===== config.mk =====
export PLATFORM = asap7
export DESIGN_NAME = muldiv_unit
export DESIGN_NICKNAME = d
export VERILOG_FILES = /design/src/rtl/mips_pkg.sv /design/src/rtl/muldiv_decode.sv /design/src/rtl/muldiv_unit.sv
export SDC_FILE = /design/constraint.sdc
export NUM_CORES = 1
export LEC_CHECK = 0
export BUFFER_PORTS_ARGS = -buffer_cell BUFx2_ASAP7_75t_R
export CAP_MARGIN = 20
export CORE_MARGIN = 2
export CORE_UTILIZATION = 55
export CORNER = BC
export CTS_CLUSTER_SIZE = 24
export DETAILED_ROUTE_END_ITERATION = 6
export PLACE_DENSITY = 0.76
export SLEW_MARGIN = 20
export SYNTH_ARGS = -nofsm -noshare
export SYNTH_HDL_FRONTEND = slang
export SYNTH_HIERARCHICAL = 1
export SYNTH_MINIMUM_KEEP_SIZE = 0
export SYNTH_SLANG_ARGS = --single-unit

===== constraint.sdc =====
# times in ps, capacitances in fF
create_clock -name clk -period 870 [get_ports clk]
set_input_delay 43.5 -clock clk [delete_from_list [all_inputs] [get_ports clk]]
set_output_delay 43.5 -clock clk [all_outputs]
set_load 1 [all_outputs]

===== src/rtl/mips_pkg.sv =====
// Shared MIPS definitions: opcodes, R-type funct codes, mul/div FSM states.
package mips_pkg;

    localparam logic [5:0] OP_RTYPE = 6'h00;

    localparam logic [5:0] F_ADD  = 6'h20;
    localparam logic [5:0] F_ADDU = 6'h21;
    localparam logic [5:0] F_SUB  = 6'h22;
    localparam logic [5:0] F_SUBU = 6'h23;
    localparam logic [5:0] F_AND  = 6'h24;
    localparam logic [5:0] F_OR   = 6'h25;
    localparam logic [5:0] F_SLT  = 6'h2A;

    localparam logic [5:0] MFHI  = 6'h10;
    localparam logic [5:0] MTHI  = 6'h11;
    localparam logic [5:0] MFLO  = 6'h12;
    localparam logic [5:0] MTLO  = 6'h13;
    localparam logic [5:0] MULT  = 6'h18;
    localparam logic [5:0] MULTU = 6'h19;
    localparam logic [5:0] DIV   = 6'h1A;
    localparam logic [5:0] DIVU  = 6'h1B;

    typedef enum logic [1:0] {
        IDLE = 2'd0,
        RUN  = 2'd1,
        FIX  = 2'd2
    } md_state_t;

endpackage


===== src/rtl/muldiv_decode.sv =====
// Classifies R-type functs that belong to the HI/LO multiply/divide unit.
module muldiv_decode
    import mips_pkg::*;
(
    input  logic       en,
    input  logic [5:0] opcode,
    input  logic [5:0] funct,
    output logic       md_op,
    output logic       is_mul,
    output logic       is_div,
    output logic       is_signed,
    output logic       is_mf,
    output logic       is_mt,
    output logic       sel_hi
);

    always_comb begin
        md_op     = 1'b0;
        is_mul    = 1'b0;
        is_div    = 1'b0;
        is_signed = 1'b0;
        is_mf     = 1'b0;
        is_mt     = 1'b0;
        sel_hi    = 1'b0;
        if (en && opcode == OP_RTYPE) begin
            case (funct)
                MULT: begin
                    md_op = 1'b1; is_mul = 1'b1; is_signed = 1'b1;
                end
                MULTU: begin
                    md_op = 1'b1; is_mul = 1'b1;
                end
                DIV: begin
                    md_op = 1'b1; is_div = 1'b1; is_signed = 1'b1;
                end
                DIVU: begin
                    md_op = 1'b1; is_div = 1'b1;
                end
                MFHI: begin
                    md_op = 1'b1; is_mf = 1'b1; sel_hi = 1'b1;
                end
                MFLO: begin
                    md_op = 1'b1; is_mf = 1'b1;
                end
                MTHI: begin
                    md_op = 1'b1; is_mt = 1'b1; sel_hi = 1'b1;
                end
                MTLO: begin
                    md_op = 1'b1; is_mt = 1'b1;
                end
                default: ;
            endcase
        end
    end

endmodule


===== src/rtl/muldiv_unit.sv =====
// Iterative multiply/divide unit with HI/LO; one result bit per cycle,
// sign handled by operating on magnitudes and negating in the FIX state.
module muldiv_unit
    import mips_pkg::*;
#(
    parameter int WIDTH = 32
) (
    input  logic             clk,
    input  logic             reset,
    input  logic             en,
    input  logic [5:0]       opcode,
    input  logic [5:0]       funct,
    input  logic [WIDTH-1:0] a,
    input  logic [WIDTH-1:0] b,
    output logic             busy,
    output logic             stall,
    output logic             done,
    output logic [WIDTH-1:0] rdata,
    output logic [WIDTH-1:0] hi,
    output logic [WIDTH-1:0] lo
);

    localparam int CW = $clog2(WIDTH) + 1;

    logic md_op, is_mul, is_div, is_signed, is_mf, is_mt, sel_hi;

    muldiv_decode u_decode (
        .en        (en),
        .opcode    (opcode),
        .funct     (funct),
        .md_op     (md_op),
        .is_mul    (is_mul),
        .is_div    (is_div),
        .is_signed (is_signed),
        .is_mf     (is_mf),
        .is_mt     (is_mt),
        .sel_hi    (sel_hi)
    );

    md_state_t          state;
    logic [CW-1:0]      cnt;
    logic [2*WIDTH-1:0] acc;
    logic [WIDTH-1:0]   opb;
    logic               div_op;
    logic               neg_q;
    logic               neg_r;
    logic               dz;

    logic               accept;
    logic               sa;
    logic               sb;
    logic [WIDTH-1:0]   abs_a;
    logic [WIDTH-1:0]   abs_b;

    assign busy   = (state != IDLE);
    assign stall  = md_op & busy;
    assign accept = md_op & ~busy;
    assign rdata  = (accept & is_mf) ? (sel_hi ? hi : lo) : '0;

    assign sa    = is_signed & a[WIDTH-1];
    assign sb    = is_signed & b[WIDTH-1];
    assign abs_a = sa ? -a : a;
    assign abs_b = sb ? -b : b;

    // Multiply: acc = {partial product, remaining multiplier bits}
    logic [WIDTH:0]     msum;
    logic [2*WIDTH-1:0] mul_next;

    assign msum     = {1'b0, acc[2*WIDTH-1:WIDTH]}
                    + (acc[0] ? {1'b0, opb} : '0);
    assign mul_next = {msum, acc[WIDTH-1:1]};

    // Divide: acc = {partial remainder, dividend bits / quotient bits}
    logic [WIDTH:0]     trial;
    logic [2*WIDTH-1:0] div_next;

    assign trial = {acc[2*WIDTH-1:WIDTH], acc[WIDTH-1]} - {1'b0, opb};

    always_comb begin
        if (trial[WIDTH])
            div_next = {acc[2*WIDTH-2:0], 1'b0};
        else
            div_next = {trial[WIDTH-1:0], acc[WIDTH-2:0], 1'b1};
    end

    logic [2*WIDTH-1:0] prod;
    logic [WIDTH-1:0]   quo;
    logic [WIDTH-1:0]   rem;
    logic [WIDTH-1:0]   fix_hi;
    logic [WIDTH-1:0]   fix_lo;

    assign prod = neg_q ? -acc : acc;
    assign quo  = neg_q ? -acc[WIDTH-1:0] : acc[WIDTH-1:0];
    assign rem  = neg_r ? -acc[2*WIDTH-1:WIDTH] : acc[2*WIDTH-1:WIDTH];

    always_comb begin
        if (div_op) begin
            fix_hi = rem;
            fix_lo = dz ? '1 : quo;
        end else begin
            fix_hi = prod[2*WIDTH-1:WIDTH];
            fix_lo = prod[WIDTH-1:0];
        end
    end

    always_ff @(posedge clk or posedge reset) begin
        if (reset) begin
            state  <= IDLE;
            cnt    <= '0;
            acc    <= '0;
            opb    <= '0;
            div_op <= 1'b0;
            neg_q  <= 1'b0;
            neg_r  <= 1'b0;
            dz     <= 1'b0;
            hi     <= '0;
            lo     <= '0;
            done   <= 1'b0;
        end else begin
            done <= 1'b0;
            unique case (state)
                IDLE: begin
                    if (accept && (is_mul || is_div)) begin
                        state  <= RUN;
                        cnt    <= CW'(WIDTH - 1);
                        div_op <= is_div;
                        neg_q  <= sa ^ sb;
                        neg_r  <= sa & is_div;
                        dz     <= is_div & (b == '0);
                        if (is_div) begin
                            acc <= {{WIDTH{1'b0}}, abs_a};
                            opb <= abs_b;
                        end else begin
                            acc <= {{WIDTH{1'b0}}, abs_b};
                            opb <= abs_a;
                        end
                    end else if (accept && is_mt) begin
                        if (sel_hi)
                            hi <= a;
                        else
                            lo <= a;
                    end
                end
                RUN: begin
                    acc <= div_op ? div_next : mul_next;
                    cnt <= cnt - 1'b1;
                    if (cnt == '0)
                        state <= FIX;
                end
                FIX: begin
                    hi    <= fix_hi;
                    lo    <= fix_lo;
                    done  <= 1'b1;
                    state <= IDLE;
                end
                default: state <= IDLE;
            endcase
        end
    end

endmodule


==> impl_results.md, run 1 <==
* Max Clock Skew at 6.70 ps
* Drt total wl at 8620 microns
* Final setup fails at 0
* Critical path required time at 926 ps
* Setup CP Type: reg2reg
* Crit path arrival time at 525 ps
* Setup TNS at 0 ps
* Final Cycle Share at 0.539
* Core area at 522 sq um
* Starting density of the core at 0.561
* Outcome: completed
* Syn Inst Count at 2406
* WP buf/inv at 1
* Synthesized area per cell at 0.122 sq um
* Final WS setup at 401 ps
* # port buffers at 177
* Post-synthesis cell area at 293 sq um
* Top cells by area, synth: DFFASRHQNx1 (22%), XNOR2x2 (13%), AO21x1 (8.1%)
* CP Capture Type: register
* CTS max path bufs at 2
* Yosys top cell by area: DFFASRHQNx1
* Post-DP HPWL at 6600 microns
* Number of synthesized register bits at 173
* Placed Area at 305 sq um
* FP Rows at 84
* Pin count of the biggest net entering global routing at 86
* Iter 0 DRT Violations at 761
* P per Cell Area at 1910 mW/mm^2
* Wire length per cell at 3.11 microns
* CTS tree: done
* Post-CTS Setup Bufs at 0
* Share of layout cells above drive strength 1 at 0.419
* Clock Pin Slew Worst Setup and Hold Paths at 12 ps
* Chip height at 27.1 microns
* Max-slew violations at 0
* Slowest stage delay, CP at 89 ps
* First-pass GRT wire length at 12600 microns
* Worst slew pin tran at 235 ps
* Top-Level Pins at 178
* Area delta synth->final at 7.49%
* Startpoint Class: register
* Die Wd at 27.1 microns
* Multi-input logic area at 205 sq um
* Leak pwr at 225 nW
* Post-CTS Hold Buffers at 0
* Critical path, cell by cell: INVx1, OA211x2, OA21x2, OA21x2, OR3x1, AO21x1, XNOR2x2, AND2x2, XNOR2x2, AO222x2
* Via density at 8.98
* Die Area at 733 sq um
* Final Hold Fails at 0
* CTS Buf Count at 17
* Routed Antenna Nets at 0
* N_diodes at 0
* Hold Crit Class: in2reg
* Post-route cell area at 315 sq um
* Area fraction of the dominant cell type after synthesis at 0.224
* RSZ-0062 raised after global routing: no
* Most frequent cell after synthesis: AO21x1
* Main synth FF type: DFFASRHQNx1
* PostCTS Resize Cnt at 0
* Post-synth top cells: AO21x1 (272), XNOR2x2 (233), BUFx2 (196), INVx1 (180), DFFASRHQNx1 (173)
* GRT Overall Usage at 0.136
* Crit-path max FO at 45
* Register area share after synthesis at 0.224
* Fraction of registers with async set/reset at 1.00
* DP Worst Slack at 355 ps
* Root buf cell: BUFx8
* Total congestion overflow at 0
* Routability cong. at 0.650
* DRT Pass-1 Iters at 6
* Clk sinks at 173
* Vias in the first global route at 20900
* Max-cap violation count at 0
* Seq. cell area at 65.6 sq um
* Post-route minimum period at 469 ps
* Unique cell type count in the Yosys netlist at 41
* Via count at 24900
* Slew headroom at 0.265
* Fillers at 2783
* Worst skew pair latency at 65 ps
* Synthesis warning total at 33
* VDD IR max at 1.30 mV
* CTS H-Tree Depth at 4
* Critical path's top delay family: compound AO/OA/AOI/OAI gates
* Fmax at 2.13 GHz
* DRC viols at 0
* Fin nets at 2675
* Critical path's slowest cell: DFFASRHQNx1
-- state kept, by name, indices dropped and copies added (netlist names), 2 cells and up --
signal,count
acc,64
hi,32
lo,32
opb,32
cnt,6
state,2
-- cells in the final DEF (no fill, tap or decap), types with 22 or more instances in the layout --
| cell type | instances |
|---|---|
| AO21x1 | 272 |
| XNOR2x2 | 233 |
| INVx1 | 179 |
| BUFx2 | 178 |
| DFFASRHQNx1 | 173 |
| TIEHIx1 | 173 |
| AND2x2 | 169 |
| OA21x2 | 164 |
| NAND2x1 | 151 |
| NOR2x1 | 115 |
| OA211x2 | 105 |
| OR3x1 | 100 |
| AND3x1 | 74 |
| OR2x2 | 57 |
| AND4x1 | 38 |
| AO221x1 | 37 |
| XOR2x2 | 35 |
| MAJx2 | 33 |
| OR4x1 | 32 |
| AOI21x1 | 31 |
| OAI21x1 | 30 |
| AO22x1 | 26 |
| AND5x1 | 24 |
| AO32x1 | 22 |
| OA22x2 | 22 |
-- worst min-delay path, stage by stage --
cell and delay (ps):
BUFx2 16, OR3x1 14, OAI21x1 6
-- stage by stage --
step	util	hold WS (ps)	total power, mW	cells
2_1_floorplan	-	36.7	0.239	2578
3_3_place_gp	0.584	37.9	0.256	2738
6_report	0.603	5.27	0.600	2774
4_1_cts	0.602	2.75	0.598	2771
3_5_place_dp	0.585	39.2	0.257	2740
5_1_grt	0.603	5.19	0.611	2774
-- cell families (layout without fill, tap and decap cells) --
group / after synthesis / after routing / share of synthesized area
xor+xnor: 268 / 268 / 0.147
compound gates: 771 / 771 / 0.294
fa+ha+maj: 35 / 35 / 0.0162
buf+inv: 377 / 405 / 0.0762
flops: 173 / 173 / 0.224
simple gates: 781 / 781 / 0.242
other cells: 1 / 173 / 0.000149
-- where the power goes --
| part | total (mW) | internal (mW) | leakage [nW] | switching [mW] |
|---|---|---|---|---|
| clock network | 0.346 | 0.191 | 6.62 | 0.155 |
| logic | 0.0565 | 0.0218 | 199 | 0.0345 |
| registers | 0.197 | 0.197 | 19.2 | 0.000179 |
-- worst paths after layout --
kind / startpoint / slack, ps / cells after the start / end
setup reg to reg: acc[44] / 401 / 10 / acc[32]
min in group asynchronous: reset / 12 / 2 / acc[59]
setup / recovery: acc[44] / 401 / 10 / acc[32]
hold / removal: b[31] / 5 / 3 / dz
hold reg to reg: cnt[4] / 39 / 1 / cnt[4]
max in group asynchronous: reset / 708 / 3 / neg_r
-- per-layer routing --
metal	up-vias	track usage	routed length, microns
M1	8652	-	-
M2	13700	0.322	2900
M3	2352	0.264	4040
M4	199	0.0529	1460
M5	12	0.0262	211
M6	2	0.000167	10
M7	-	0.000610	3
-- final cells by class --
class | instances | area share
inverters | 180 | 0.0251
well taps | 168 | 0.0156
clock buffers | 18 | 0.0171
repair buffers | 194 | 0.0484
tie cells | 173 | 0.0240
clock inverters | 13 | 0.00992
flip-flops and latches | 173 | 0.208
multi-input cells | 1855 | 0.651
(Power assumes the default switching activity.)
==> inputs of run 2 (changes only) <==
--- a/config.mk
+++ b/config.mk
@@ -12,7 +12,7 @@
 export CORNER = BC
 export CTS_CLUSTER_SIZE = 24
 export DETAILED_ROUTE_END_ITERATION = 6
-export PLACE_DENSITY = 0.76
+export PLACE_DENSITY = 0.79
 export SLEW_MARGIN = 20
 export SYNTH_ARGS = -nofsm -noshare
 export SYNTH_HDL_FRONTEND = slang
==> constraint.sdc (replaced) <==
# times in ps, capacitances in fF
create_clock -name clk -period 420 [get_ports clk]
set_input_delay 21 -clock clk [delete_from_list [all_inputs] [get_ports clk]]
set_output_delay 21 -clock clk [all_outputs]
set_load 1 [all_outputs]
==> run 2 against run 1 <==
  * Routed wire length grew 3.0%
  * Total power rose by 110%
  * Register-to-register slack got worse by 370 ps
  * Clock skew shrank 0.41 ps
  * Final cell count up 4.7%
  * First-iteration DRC count fell by 3.8%
  * Worst setup slack worse by 370 ps
  * Core utilization rose by 2.0 points
  * Non-clock buffer count rose by 130
  * Count of clock-buffer cells in the layout unchanged
  * Critical path depth rose by 4
  * Global-route usage up 0.36 points
  * Critical path type unchanged
  * Critical endpoint unchanged
  * Largest cell class unchanged
==> impl_results.md, run 2 (synthesized netlist as in run 1, its figures left out) <==
* Outcome: completed
* Routed Antenna Nets at 0 (unchanged)
* First-pass GRT wire length at 12900 microns (+3.0%)
* FF-to-FF setup slack at 29 ps (-373 ps)
* CTS H-Tree Depth at 4 (unchanged)
* Via density at 8.89 (-1.0%)
* Max FFs per register at 64 (unchanged)
* Internal power at 0.872 mW (+110%)
* Critical path required time at 476 ps (-450 ps)
* Final Cycle Share at 0.931 (+0.393)
* Total congestion overflow at 0 (unchanged)
* Routability cong. at 0.664 (+2.0%)
* Total power at 1.28 mW (+110%)
* CTS max path bufs at 2 (unchanged)
* VDD IR max at 2.99 mV (+130%)
* Via count at 25800 (+3.6%)
* Setup TNS at 0 ps (unchanged)
* CTS tree: done
* RSZ-0062 raised after global routing: no
* CP Capture Type: register
* Clock Pin Slew Worst Setup and Hold Paths at 13 ps (about the same)
* Fin nets at 2805 (+4.9%)
* DRT Pass-1 Iters at 6 (unchanged)
* N_diodes at 0 (unchanged)
* Crit-path max FO at 30 (-33%)
* Setup CP Type: reg2reg
* Clk sinks at 173 (unchanged)
* Worst slew pin tran at 220 ps (-15.6 ps)
* Vias in the first global route at 21900 (+4.8%)
* Max Clock Skew at 6.29 ps (-0.411 ps)
* Final Hold Fails at 0 (unchanged)
* Crit path arrival time at 447 ps (-78 ps)
* Startpoint Class: register
* Iter 0 DRT Violations at 732 (-3.8%)
* GRT Overall Usage at 0.140 (+0.00363)
* Fillers at 2670 (-4.1%)
* WL M2 at 2810 microns (-3.1%)
* Worst r2r path cells at 14 (+4)
* Leak pwr at 235 nW (+4.5%)
* Post-DP HPWL at 6760 microns (+2.5%)
* WL M3 at 4150 microns (+2.9%)
* Hold Crit Class: in2reg
* Core area at 522 sq um (unchanged)
* # port buffers at 177 (unchanged)
* Biggest register: acc
* Die Area at 733 sq um (unchanged)
* Worst skew pair latency at 65 ps (about the same)
* CTS Buf Count at 17 (unchanged)
* Worst hold path cell count at 4 (+1)
* Seq. cell area at 65.6 sq um (unchanged)
* Die Wd at 27.1 microns (unchanged)
* Psw at 0.407 mW (+110%)
* Share of power burned in combinational logic at 0.104 (+0.010)
* P per Cell Area at 3930 mW/mm^2 (+110%)
* Root buf cell: BUFx8
* Starting density of the core at 0.561 (unchanged)
* Clock power frac at 0.577 (about the same)
* Max-cap violation count at 0 (unchanged)
* Area delta synth->final at 11.1%
* Sequential Power Share at 0.319 (-0.010)
* Share of layout cells above drive strength 1 at 0.447 (+0.0280)
* Placed Area at 311 sq um (+1.8%)
* Most common cell after layout, fill and taps aside: AO21x1
* Drt total wl at 8880 microns (+3.0%)
* Fmax at 2.56 GHz (+20%)
* Chip height at 27.1 microns (unchanged)
* Pin count of the biggest net entering global routing at 76 (-12%)
* Top-Level Pins at 178 (unchanged)
* DRC viols at 0 (unchanged)
* Multi-input logic area at 205 sq um (about the same)
* Sw Share at 0.318 (+0.00182)
* Final setup fails at 0 (unchanged)
* M4 WL post-DR at 1620 microns (+12%)
* Post-route minimum period at 391 ps (-77.4 ps)
* Max-slew violations at 0 (unchanged)
* FP Rows at 84 (unchanged)
* Slew headroom at 0.314 (+0.0486)
* Wire length per cell at 3.06 microns (-1.6%)
* Post-route cell area at 325 sq um (+3.3%)
* Most frequent cells in the layout: AO21x1 (272), BUFx2 (252), XNOR2x2 (233), INVx1 (179)
[run 2: cell count changes in the layout (fill, tap and decap cells not counted), sizes merged]
| cell | previous run | this run |
|---|---|---|
| INV | 185 | 184 |
| BUF | 212 | 342 |
| CKINVDC | 8 | 9 |
[run 2: layout make-up]
cell class              count  share of cell area
clock buffers              18              0.0169
clock inverters            13              0.0105
inverters                 180              0.0243
multi-input cells        1855               0.631
flip-flops and latches    173               0.202
well taps                 168              0.0151
tie cells                 173              0.0233
repair buffers            324              0.0777
[run 2: final timing paths]
kind / endpoint / startpoint
min reg2reg: cnt[4] / cnt[4]
max: acc[32] / opb[0]
max in group asynchronous: neg_q / reset
min: opb[11] / b[11]
max reg2reg: acc[32] / opb[0]
min in group asynchronous: done / reset
[run 2: power groups by stage]
stage / clock network, mW / registers [mW] / logic (mW)
floorplan: 0 / 0.422 / 0.0718
global placement: 0 / 0.417 / 0.113
detailed placement: 0 / 0.417 / 0.114
CTS: 0.740 / 0.408 / 0.130
global route: 0.760 / 0.407 / 0.137
finish: 0.738 / 0.408 / 0.133
[run 2: repair_timing]
action / in CTS / in global routing
setup buffers: 0 / 0
setup endpoints to repair: 0 / 0
gates resized for setup: 0 / 0
hold buffers: 75 / 0
hold endpoints to repair: 118 / 0
[run 2: stage by stage]
stage | std cells | setup WS, ps | utilization | hold slack, ps
floorplan | 2578 | 0.444 | - | 25.5
global route | 2904 | 27.8 | 0.623 | 1.15
global placement | 2798 | 49.4 | 0.596 | 37.9
CTS | 2904 | 41.7 | 0.623 | 0.108
detailed placement | 2798 | 44.9 | 0.596 | 38.9
finish | 2904 | 28.8 | 0.623 | 1.48
[run 2: worst max-delay path, stage by stage (launching register included)]
cell and delay, ps:
DFFASRHQNx1 49, INVx1 18, AND2x2 20, FAx1 21
AND2x2 23, AO221x1 24, AND4x1 20, OA21x2 19
OR3x1 27, AO21x1 20, XNOR2x2 24, BUFx6f 19
AND2x2 24, XNOR2x2 25, AO222x2 30
[run 2: layer usage]
layer | global-route usage | vias up | share of wire
M7 | 0 | - | 0
M4 | 0.0616 | 260 | 0.18
M5 | 0.0309 | 22 | 0.030
M3 | 0.273 | 2702 | 0.47
M1 | - | 8912 | -
M6 | 0 | 0 | 0.0028
M2 | 0.318 | 13900 | 0.32
==> inputs of run 3 (changes only) <==
--- a/config.mk
+++ b/config.mk
@@ -12,7 +12,8 @@
 export CORNER = BC
 export CTS_CLUSTER_SIZE = 24
 export DETAILED_ROUTE_END_ITERATION = 6
-export PLACE_DENSITY = 0.79
+export PLACE_DENSITY = 0.77
+export RECOVER_POWER = 25
 export SLEW_MARGIN = 20
 export SYNTH_ARGS = -nofsm -noshare
 export SYNTH_HDL_FRONTEND = slang
==> run 3 against run 2 <==
  * Routed wire length grew 1.1%
  * Sequential cell count is the same
  * Die area is the same
  * The flow now finishes with violations (capacitance limit, slew limit)
  * Cell area is essentially flat
  * Clock power grew 3%
  * Critical path type unchanged
  * Via count grew 0.20%
  * Hold slack gained 0.92 ps
  * Worst setup slack gained 8.7 ps
  * Maximum frequency grew 2.3%
  * Sequential power is essentially flat
  * Combinational power is essentially flat
==> impl_results.md, run 3 (synthesized netlist as in run 1, its figures left out) <==
* Most common cell after layout, fill and taps aside: AO21x1
* M4 WL post-DR at 1600 microns (-1.7%)
* FF-to-FF setup slack at 38 ps (+9 ps)
* N_diodes at 0 (unchanged)
* Failing checks: capacitance limit, slew limit
* Chip height at 27.1 microns (unchanged)
* Critical path's slowest cell: DFFASRHQNx1
* Hold Crit Endpoint: lo[24]
* Worst slew pin tran at 394 ps (+175 ps)
* Critical path required time at 478 ps (+3 ps)
* Total congestion overflow at 0 (unchanged)
* Critical path, cell by cell: BUFx6f, INVx1, BUFx3, OA21x2, OR3x1, AO21x1, AO221x1, AO21x1, AO21x1, OA22x2, XNOR2x2, AO222x2
* CTS tree: done
* Setup CP Type: reg2reg
* CP dominant cell by count: AO21x1
* Worst r2r path cells at 12 (-2)
* Top-Level Pins at 178 (unchanged)
* Clock power frac at 0.584 (+0.007)
* Max Clock Skew at 10.6 ps (+4.33 ps)
* Crit-path max FO at 28 (-6.7%)
* WL M2 at 2870 microns (+2.0%)
* Biggest register: acc
* VDD IR max at 2.70 mV (-9.9%)
* Worst hold path cell count at 4 (unchanged)
* Hold Path Origin: a[24]
* WL M3 at 4290 microns (+3.3%)
* Slowest stage delay, CP at 51 ps (+2 ps)
* R2r endpoint: acc[62]
* Max FFs per register at 64 (unchanged)
* CP Depth at 12 (-2)
* CTS H-Tree Depth at 4 (unchanged)
* Most frequent cells in the layout: AO21x1 (272), BUFx2 (251), XNOR2x2 (233), INVx1 (180)
* # port buffers at 177 (unchanged)
* Root buf cell: BUFx8
* Area delta synth->final at 11.0% (about the same)
* Starting density of the core at 0.561 (unchanged)
* GRT Overall Usage at 0.142 (+0.00187)
* DRC viols at 0 (unchanged)
* First-pass GRT wire length at 13100 microns (+0.99%)
* Clk sinks at 173 (unchanged)
* Worst skew pair latency at 67 ps (+2 ps)
* Pin count of the biggest net entering global routing at 77 (+1.3%)
* Clock Pin Slew Worst Setup and Hold Paths at 12 ps (about the same)
* Fmax at 2.61 GHz (+2.3%)
* Iter 0 DRT Violations at 758 (+3.6%)
* Seq. cell area at 65.6 sq um (unchanged)
* DRT Pass-1 Iters at 6 (unchanged)
* Max-slew violations at 58 (+58)
* Sw Share at 0.320 (+0.00192)
* Sequential Power Share at 0.315 (-0.004)
* Max-cap violation count at 1 (+1)
* Routability cong. at 0.649 (-2.3%)
* Vias in the first global route at 21700 (-1.1%)
* Psw at 0.416 mW (+2.1%)
* Share of power burned in combinational logic at 0.102 (-0.002)
* Outcome: finished with violations
* Setup TNS at 0 ps (unchanged)
* Routed Antenna Nets at 0 (unchanged)
* Reg2Reg Launch Point: acc[0]
* Slew headroom at -0.232 (-0.545)
* Final Cycle Share at 0.911 (-0.0207)
* Die Wd at 27.1 microns (unchanged)
* Post-route minimum period at 382 ps (-8.69 ps)
* FP Rows at 84 (unchanged)
* Crit path arrival time at 441 ps (-6 ps)
* Internal power at 0.883 mW (+1.3%)
* Via density at 8.91 (+0.30%)
* P per Cell Area at 4000 mW/mm^2 (+1.6%)
* PostCTS Resize Cnt at 0 (unchanged)
* Startpoint Class: register
* Critical path's top delay family: compound AO/OA/AOI/OAI gates
* Post-CTS Setup Bufs at 0 (unchanged)
* WHS at 2.40 ps (+0.918 ps)
* CP Capture Type: register
* Die Area at 733 sq um (unchanged)
* Wire length per cell at 3.09 microns (+1.2%)
* CTS Buf Count at 17 (unchanged)
* RSZ-0062 raised after global routing: no
* CTS max path bufs at 2 (unchanged)
* Drt total wl at 8980 microns (+1.1%)
* Fillers at 2680 (+0.37%)
* Hold Crit Class: in2reg
* Final setup fails at 0 (unchanged)
* WP buf/inv at 3 (+1)
* Leak pwr at 235 nW (-0.17%)
* Final Hold Fails at 0 (unchanged)
* Via count at 25900 (+0.20%)
* Multi-input logic area at 205 sq um (unchanged)
* Fin nets at 2801 (-0.14%)
* Share of layout cells above drive strength 1 at 0.446 (-0.000973)
* Post-DP HPWL at 6810 microns (+0.78%)
* Core area at 522 sq um (unchanged)
[run 3: what timing repair did]
item / CTS / global route
hold buffers: 71 / 1
hold endpoints to repair: 122 / 1
endpoints found under the setup margin: 0 / 0
[run 3: worst max-delay path by stage]
stage | from | end | slack (ps)
floorplan | acc[0] | acc[53] | 0.4
global placement | opb[0] | acc[59] | 50
detailed placement | opb[0] | acc[59] | 47
CTS | opb[0] | acc[59] | 46
global route | opb[0] | acc[59] | 29
finish | acc[0] | acc[62] | 38
[run 3: worst reg2reg max path: cells and delay by family, from the launching register on]
kind            cells  stage delay, ps
simple gates        1              20
xor+xnor            1              19
compound gates      7             172
buf+inv             3             116
flops               1              51
[run 3: routing by layer]
layer,vias to the layer above,share of wire,GRT usage
M1,8905,-,-
M2,14100,0.32,0.322
M3,2595,0.48,0.282
M4,254,0.18,0.0601
M5,8,0.025,0.0276
M6,0,0.00022,0
M7,-,0,0
[run 3: final cells by class]
type,count,share of cell area
multi-input cells,1855,0.631
flip-flops and latches,173,0.202
repair buffers,320,0.0763
inverters,180,0.0242
tie cells,173,0.0233
clock buffers,19,0.0174
well taps,168,0.0151
clock inverters,13,0.0110
[run 3: power groups by stage]
stage | logic [mW] | registers [mW] | clock network, mW
after floorplan | 0.0718 | 0.422 | 0
after global placement | 0.113 | 0.418 | 0
after detailed placement | 0.113 | 0.418 | 0
after CTS | 0.129 | 0.408 | 0.754
after global routing | 0.136 | 0.408 | 0.776
final | 0.132 | 0.409 | 0.758
[run 3: per-stage QoR]
stage	utilization	instance area [sq um]	worst slack [ps]	instances	total power [mW]
after floorplan	-	301	0.444	2578	0.494
after global placement	0.595	311	50.0	2797	0.530
after detailed placement	0.595	311	47.1	2797	0.531
after CTS	0.623	325	45.7	2900	1.29
after global routing	0.623	325	29.2	2901	1.32
final	0.623	325	37.5	2901	1.30
